## config.mk

```make
export PLATFORM = asap7
export DESIGN_NAME = ahb_resp_mux
export DESIGN_NICKNAME = d
export VERILOG_FILES = /design/src/rtl/ahb_resp_mux.sv
export SDC_FILE = /design/constraint.sdc
export NUM_CORES = 1
export LEC_CHECK = 0
export ABC_AREA = 1
export BUFFER_PORTS_ARGS = -buffer_cell BUFx3_ASAP7_75t_R
export CAP_MARGIN = 0
export CORE_UTILIZATION = 37
export CORNER = TC
export DETAILED_ROUTE_END_ITERATION = 7
export PLACE_DENSITY_LB_ADDON = 0.05
export REMOVE_ABC_BUFFERS = 1
export SYNTH_ARGS = -nofsm -noshare
export SYNTH_HDL_FRONTEND = slang
export SYNTH_SLANG_ARGS = --single-unit
```

## constraint.sdc

```tcl
# times in ps, capacitances in fF
create_clock -name HCLK -period 250 [get_ports HCLK]
set_input_delay 12.5 -clock HCLK [delete_from_list [all_inputs] [get_ports HCLK]]
set_output_delay 12.5 -clock HCLK [all_outputs]
set_load 1 [all_outputs]
```

## src/rtl/ahb_resp_mux.sv

```systemverilog
// ahb_resp_mux: AHB-Lite slave-response multiplexer with a built-in default slave.
// It registers the one-hot HSEL during an accepted address phase. During the data
// phase it routes the owning slave's HRDATA/HREADYOUT/HRESP back to the master.
// Unmapped or multiply-decoded transfers get a two-cycle ERROR from the default slave.
// Optional feature: define AHB_RESP_MUX_ERRCNT_EN to enable the saturating
// default-slave error counter on ERR_COUNT. When it is undefined, ERR_COUNT is tied to zero.
module ahb_resp_mux #(
   parameter int NUM_SLAVES = 4,
   parameter int DATA_WIDTH = 32
) (
   input  logic                             HCLK,
   input  logic                             HRESET,
   input  logic [NUM_SLAVES-1:0]            HSEL,
   input  logic [1:0]                       HTRANS,
   input  logic [NUM_SLAVES*DATA_WIDTH-1:0] HRDATA_S,
   input  logic [NUM_SLAVES-1:0]            HREADYOUT_S,
   input  logic [NUM_SLAVES-1:0]            HRESP_S,
   output logic [DATA_WIDTH-1:0]            HRDATA,
   output logic                             HREADY,
   output logic                             HRESP,
   output logic [NUM_SLAVES-1:0]            DSEL,
   output logic [15:0]                      ERR_COUNT
);

   typedef enum logic [1:0] {
      ST_IDLE  = 2'd0,
      ST_SLAVE = 2'd1,
      ST_ERR1  = 2'd2,
      ST_ERR2  = 2'd3
   } state_t;

   state_t                state_q, state_d;
   logic [NUM_SLAVES-1:0] dsel_q, dsel_d;
   logic                  hsel_onehot;
   logic                  unused_htrans0;

   // Only NONSEQ/SEQ versus IDLE/BUSY matters here, so HTRANS[0] is not used.
   assign unused_htrans0 = HTRANS[0];

   // Exactly one bit set: the value is non-zero, and clearing its lowest set bit leaves zero.
   assign hsel_onehot = (HSEL != '0) &&
                        ((HSEL & (HSEL - {{(NUM_SLAVES-1){1'b0}}, 1'b1})) == '0);

   // State and data-phase select registers; reset returns to an idle bus.
   always_ff @(posedge HCLK) begin
      if (HRESET) begin
         state_q <= ST_IDLE;
         dsel_q  <= '0;
      end else begin
         state_q <= state_d;
         dsel_q  <= dsel_d;
      end
   end

   // Next state. ERR1 always steps to ERR2. Any other state samples the address phase only when HREADY is high.
   always_comb begin
      state_d = state_q;
      dsel_d  = dsel_q;
      if (state_q == ST_ERR1) begin
         state_d = ST_ERR2;
         dsel_d  = '0;
      end else if (HREADY) begin
         if (!HTRANS[1]) begin
            state_d = ST_IDLE;
            dsel_d  = '0;
         end else if (hsel_onehot) begin
            state_d = ST_SLAVE;
            dsel_d  = HSEL;
         end else begin
            state_d = ST_ERR1;
            dsel_d  = '0;
         end
      end
   end

   // Response outputs. The slave path is an AND-OR mux on DSEL, so it adds no priority and no latency.
   always_comb begin
      HRDATA = '0;
      HREADY = 1'b1;
      HRESP  = 1'b0;
      case (state_q)
         ST_SLAVE: begin
            HREADY = 1'b0;
            for (int i = 0; i < NUM_SLAVES; i++) begin
               HRDATA = HRDATA | (HRDATA_S[i*DATA_WIDTH +: DATA_WIDTH] & {DATA_WIDTH{dsel_q[i]}});
               HREADY = HREADY | (HREADYOUT_S[i] & dsel_q[i]);
               HRESP  = HRESP  | (HRESP_S[i] & dsel_q[i]);
            end
         end
         ST_ERR1: begin
            HREADY = 1'b0;
            HRESP  = 1'b1;
         end
         ST_ERR2: begin
            HREADY = 1'b1;
            HRESP  = 1'b1;
         end
         default: begin
            HREADY = 1'b1;
            HRESP  = 1'b0;
         end
      endcase
   end

   assign DSEL = dsel_q;

`ifdef AHB_RESP_MUX_ERRCNT_EN
   logic [15:0] err_cnt_q, err_cnt_d;

   // Count each entry into ERR1. The count saturates at all-ones. Only reset clears it.
   always_comb begin
      err_cnt_d = err_cnt_q;
      if ((state_d == ST_ERR1) && (state_q != ST_ERR1) && (err_cnt_q != 16'hFFFF)) begin
         err_cnt_d = err_cnt_q + 16'd1;
      end
   end

   // Error counter register.
   always_ff @(posedge HCLK) begin
      if (HRESET) begin
         err_cnt_q <= 16'h0000;
      end else begin
         err_cnt_q <= err_cnt_d;
      end
   end

   assign ERR_COUNT = err_cnt_q;
`else
   assign ERR_COUNT = 16'h0000;
`endif

endmodule

```

==> flow_summary.ini, run 1 <==
[status]
status = completed

[logic_synthesis]
synthDistinctLibCells = 20
syn_avg_cell_area_sq_um = 0.112
synth-simple-area-share_pct = 14.3
synth_area_sq_um = 22.0
ys_top_cells_by_area = AO22x1 (39%), OA211x2 (17%), BUFx2 (11%)
synth-compound-area-share_pct = 62.1
seq_area_frac_synth_pct = 7.96
synthXorXnorAreaFrac_pct = 0.729
yosysWarnings = 1
synth_fa_ha_area_share_pct = 0
ys_ff_latch = 6
synth_comb_area_leader = compound AO/OA/AOI/OAI gates
synth_cells = 197
yosysTopAreaCell = AO22x1
synth_top_area_share_pct = 39.4

[layout]
layout_common_cells = BUFx3 (191), AO22x1 (66), OA211x2 (32)
final_nets = 526
final_common_cell = BUFx3
area_growth_pct = 80.1
fin_cells = 436
antenna_cells = 0
fill_cells = 385
drive_above_1_share_pct = 64.7

[drt]
drc = 0
drt-wirelength-per-cell_um = 2.19
wl_m4_um = 129
ant_nets = 0
m3_length_um = 410
m2_length_um = 321
vias = 2921
drt-initial-drc-count = 36
wirelength_um = 954
dr.pass1.iters = 4
via_per_inst = 6.70

[timing]
worst_pin_slew_ps = 53.6
fin_crit_sh_pct = 96.4
holdWs_ps = 3.16
fin_ws_ps = 9.06
rsz0062_at_grt = false
max_freq_mhz = 4150
finalClockSkew_ps = 1.75
drv_slew = 0
setup_viol = 0
slew_headroom_pct = 83.3
tns_ps = 0
fin_crit_ps = 241
hold_viol = 0

[placed_design]
placed_cells = 422
dp_hpwl_um = 743
dp_worst_setup_slack_ps = 30.4
gp_congestion = 0.548
numPortBuffers = 180

[critical_path]
crit_chain = INVx3 > BUFx3 > OA211x2 > BUFx3
worst_setup_path_end_kind = output pin
cp_max_fo = 23
worstSetupStartpointType = flip-flop
crit_arrival_ps = 228
crit_type = flip-flop to output pin
cp_top_family = buffers and inverters
worst-path-buf-inv = 3
timing.critical_path.mode_cell = BUFx3
cp_slowest_cell = DFFHQNx1
cpPeakStageDelay_ps = 64
required_ps = 238

[grt]
grt_max_degree = 29
grt_use_total_pct = 11.4
grt_pass1_vias = 2688
grt.overflow.total = 0
grt_pass1_wl_um = 1390

[floorplan]
die_height_um = 9.71
die_area_sq_um = 94.2
start_util_pct = 37.9
ios = 198
rows = 28
die_w_um = 9.71
core_area_sq_um = 58.0

[clock_tree]
cts_root_buffer = BUFx2
cts_num_sinks = 6
clkLatencyLatePin_ps = 36
htree_levels = 1
cts_buffers = 3
cts_max_path_buffers = 2
path_clk_slew_ps = 12
cts_tree = done

[power_and_ir_drop]
p_leak_nw = 43.7
irDropWorstVdd_uv = 1280
p_per_area_nw_per_um2 = 3860
power_switching_mw = 0.0491
power.clock.fraction_pct = 14.4
p_seq_share_pct = 21.4
finalPower_mw = 0.153
p_int_mw = 0.104
swShare_pct = 32.1
p_comb_share_pct = 64.2

[hold_path]
min_path_type = input port to flip-flop

[run]
maxCapViolations = 0
-- metal layers --
layer  global-route usage [%]  vias to the layer above  share of wire (%)
M5                       6.64                        2                9.6
M1                          -                     1110                  -
M4                       5.53                      110                 14
M2                       23.2                     1424                 34
M7                          0                        -                  0
M6                          0                        2                  0
M3                       20.6                      273                 43
-- synthesized netlist by cell type (all sizes together) --
cell type / n
XOR2: 1
AO22: 66
AND2: 4
INV: 12
NOR2: 8
DFFHQN: 6
AO21: 1
NOR3: 1
AND4: 4
OR2: 2
NAND3: 1
AOI21: 7
NAND2: 13
BUF: 35
OAI21: 3
TIELO: 1
OA211: 32
-- through the flow --
step | instance area (sq um) | util [%]
after global placement | 38.4 | 66.2
after detailed placement | 38.4 | 66.2
final | 39.6 | 68.3
after CTS | 38.7 | 66.7
after global routing | 39.6 | 68.3
after floorplan | 20.0 | -
-- cells by family after synthesis --
family / count (synthesis)
other cells: 1
simple gates: 33
buf+inv: 47
flops: 6
xor+xnor: 1
compound gates: 109
-- worst paths after layout --
| kind | startpoint | end | slack (ps) | cells past startpoint |
|---|---|---|---|---|
| worst max-delay path | state_q[0]$_SDFFE_PP0P_ | HRDATA[0] | 9 | 4 |
| worst min-delay path | HRESET | state_q[0]$_SDFFE_PP0P_ | 3 | 3 |
| worst max register to register | state_q[0]$_SDFFE_PP0P_ | DSEL[3]$_SDFFE_PP0P_ | 36 | 7 |
| worst min register to register | DSEL[3]$_SDFFE_PP0P_ | state_q[1]$_SDFFE_PP0P_ | 99 | 4 |
-- flip-flops by register name, summed over array words and instances, names as in the netlist --
register and flops:
DSEL 4, state_q 2
-- timing repair --
action / 4_1_cts / 5_1_grt
setup buffers: 0 / 7
gates resized for setup: 1 / 4
setup endpoints to repair: 1 / 28
pin swaps: 0 / 1
hold buffers: 1 / 1
endpoints found under the hold margin: 1 / 1
cloned: 0 / 2
-- layout make-up --
| class | count | area, sq um | share of cell area (%) |
|---|---|---|---|
| timing repair buffer | 198 | 17.6 | 44.4 |
| multi-input combinational | 143 | 17.0 | 42.8 |
| sequential | 6 | 1.75 | 4.42 |
| tap | 56 | 1.63 | 4.12 |
| tie | 16 | 0.700 | 1.77 |
| inverter | 12 | 0.642 | 1.62 |
| clock buffer | 3 | 0.219 | 0.552 |
| timing repair inverter | 2 | 0.117 | 0.295 |
-- power groups by stage --
| stage | clock, mW | sequential, mW | combinational, mW |
|---|---|---|---|
| finish | 0.0220 | 0.0328 | 0.0980 |
| global placement | 0 | 0.0334 | 0.0928 |
| floorplan | 0 | 0.0360 | 0.0282 |
| CTS | 0.0223 | 0.0327 | 0.0941 |
| global route | 0.0237 | 0.0328 | 0.102 |
| detailed placement | 0 | 0.0334 | 0.0936 |
-- worst min-delay path, cell delays in order --
cell	delay, ps
BUFx2	13
BUFx3	17
AOI21x1	8
(Power assumes the default switching activity.)
==> inputs of run 2 (changes only) <==
--- a/config.mk
+++ b/config.mk
@@ -10,6 +10,7 @@
 export CAP_MARGIN = 0
 export CORE_UTILIZATION = 37
 export CORNER = TC
+export CTS_BUF_LIST = BUFx8_ASAP7_75t_R
 export DETAILED_ROUTE_END_ITERATION = 7
 export PLACE_DENSITY_LB_ADDON = 0.05
 export REMOVE_ABC_BUFFERS = 1
==> run 2 against run 1 <==
First-iteration DRC count up 58%. Hold slack worse by 0.98 ps. Count of clock-buffer cells in the layout unchanged. Total power up 20%. Largest power group unchanged.
==> flow_summary.ini, run 2 (synthesis gave the netlist of run 1 again) <==
[critical_path]
cp_top_family = flip-flops
required_ps = 238
cp_max_fo = 16
worst_setup_path_end_kind = output pin
worst-path-buf-inv = 3
cpPeakStageDelay_ps = 65
crit_arrival_ps = 233
crit_type = flip-flop to output pin
crit_chain = INVx3 > BUFx6f > AO22x1 > OA211x2 > BUFx3
worstSetupStartpointType = flip-flop
cp_slowest_cell = DFFHQNx1

[grt]
grt_use_total_pct = 11.6
grtUsagem2_pct = 23.4
grt_pass1_vias = 2726
grt_pass1_wl_um = 1410
grt.overflow.total = 0
grt_max_degree = 29
grt_use_m4_pct = 5.78
m3_usage_pct = 21.2
grt-busiest-layer = M2

[clock_tree]
htree_levels = 1
cts_root_buffer = BUFx8
cts_buffers = 3
cts_max_path_buffers = 2
clkLatencyLatePin_ps = 41
path_clk_slew_ps = 9
cts_tree = done
cts_num_sinks = 6

[run]
maxCapViolations = 0

[floorplan]
rows = 28
ios = 198
die_area_sq_um = 94.2
core_area_sq_um = 58.0
die_w_um = 9.71
die_height_um = 9.71
start_util_pct = 37.9

[layout]
antenna_cells = 0
final_core_util_pct = 69.0
area_growth_pct = 81.9
largest_register_ffs = 4
final_nets = 526
fin_cells = 436
drive_above_1_share_pct = 65.5
final_common_cell = BUFx3
final_area_sq_um = 40.0
layout_common_cells = BUFx3 (189), AO22x1 (64), OA211x2 (32)

[placed_design]
dp_worst_setup_slack_ps = 30.4
gp_congestion = 0.548
placed_cells = 422
dp_hpwl_um = 743
placed_area_sq_um = 38.4
numPortBuffers = 180

[drt]
drc = 0
drt-initial-drc-count = 57
dr.pass1.iters = 4
wirelength_um = 942
via_per_inst = 6.69
vias = 2918
drt-wirelength-per-cell_um = 2.16
ant_nets = 0

[timing]
fin_crit_ps = 246
setup_viol = 0
max_freq_mhz = 4070
rsz0062_at_grt = true
fin_ws_ps = 4.37
slew_headroom_pct = 83.3
finalClockSkew_ps = 0.683
hold_viol = 0
worst_pin_slew_ps = 53.3
fin_crit_sh_pct = 98.3
drv_slew = 0

[power_and_ir_drop]
p_leak_nw = 44.3
irDropWorstVdd_uv = 1950
p_per_area_nw_per_um2 = 4590

[status]
status = completed

[hold_path]
min_path_type = input port to flip-flop
==> run 2: path summary, 6_finish.rpt <==
| check | depth (start not counted) | slack, ps | startpoint | end |
|---|---|---|---|---|
| max reg2reg | 7 | 31 | DSEL[0]$_SDFFE_PP0P_ | state_q[0]$_SDFFE_PP0P_ |
| min | 3 | 2 | HTRANS[1] | state_q[1]$_SDFFE_PP0P_ |
| min reg2reg | 4 | 101 | DSEL[1]$_SDFFE_PP0P_ | DSEL[1]$_SDFFE_PP0P_ |
| max | 5 | 4 | DSEL[0]$_SDFFE_PP0P_ | HRDATA[29] |
==> run 2: routing by layer <==
layer / part of all wire (%) / wire length, um / up-vias
M1: - / - / 1110
M2: 34 / 317 / 1414
M3: 43 / 402 / 280
M4: 14 / 130 / 110
M5: 9.7 / 91 / 2
M6: 0 / 0 / 2
M7: 0 / 0 / -
==> run 2: cell type report <==
class                           instances  area [sq um]
Clock buffer                            3         0.525
Fill cell                             378          18.0
Inverter                               12         0.627
Multi-Input combinational cell        143          17.0
Sequential cell                         6          1.75
Tap cell                               56          1.63
Tie cell                               16         0.700
Timing Repair Buffer                  198          17.6
Timing Repair inverter                  2         0.117
==> run 2: through the flow <==
step	hold slack, ps	TNS (ps)	power (mW)
after floorplan	7.21	-36.2	0.0642
after global placement	25.9	0	0.126
after detailed placement	26.4	0	0.127
after CTS	2.21	0	0.180
after global routing	3.95	-1.32	0.189
final	2.18	0	0.183
==> run 2: where the power goes <==
group	total [mW]	switching (mW)	internal, mW
sequential	0.0329	0.00195	0.0309
clock	0.0516	0.0112	0.0404
combinational	0.0990	0.0375	0.0614
total	0.183	0.0507	0.133
==> run 2: tightest hold or removal path, stage by stage <==
cell and delay (ps):
BUFx3 18, NAND2x1 15, AOI21x1 9
==> run 2: what timing repair did <==
action | CTS | global route
hold buffers | 3 | 0
cloned | 1 | 1
setup endpoints to repair | 14 | 33
gates resized for setup | 3 | 6
setup buffers | 0 | 6
pin swaps | 1 | 1
endpoints found under the hold margin | 2 | 0
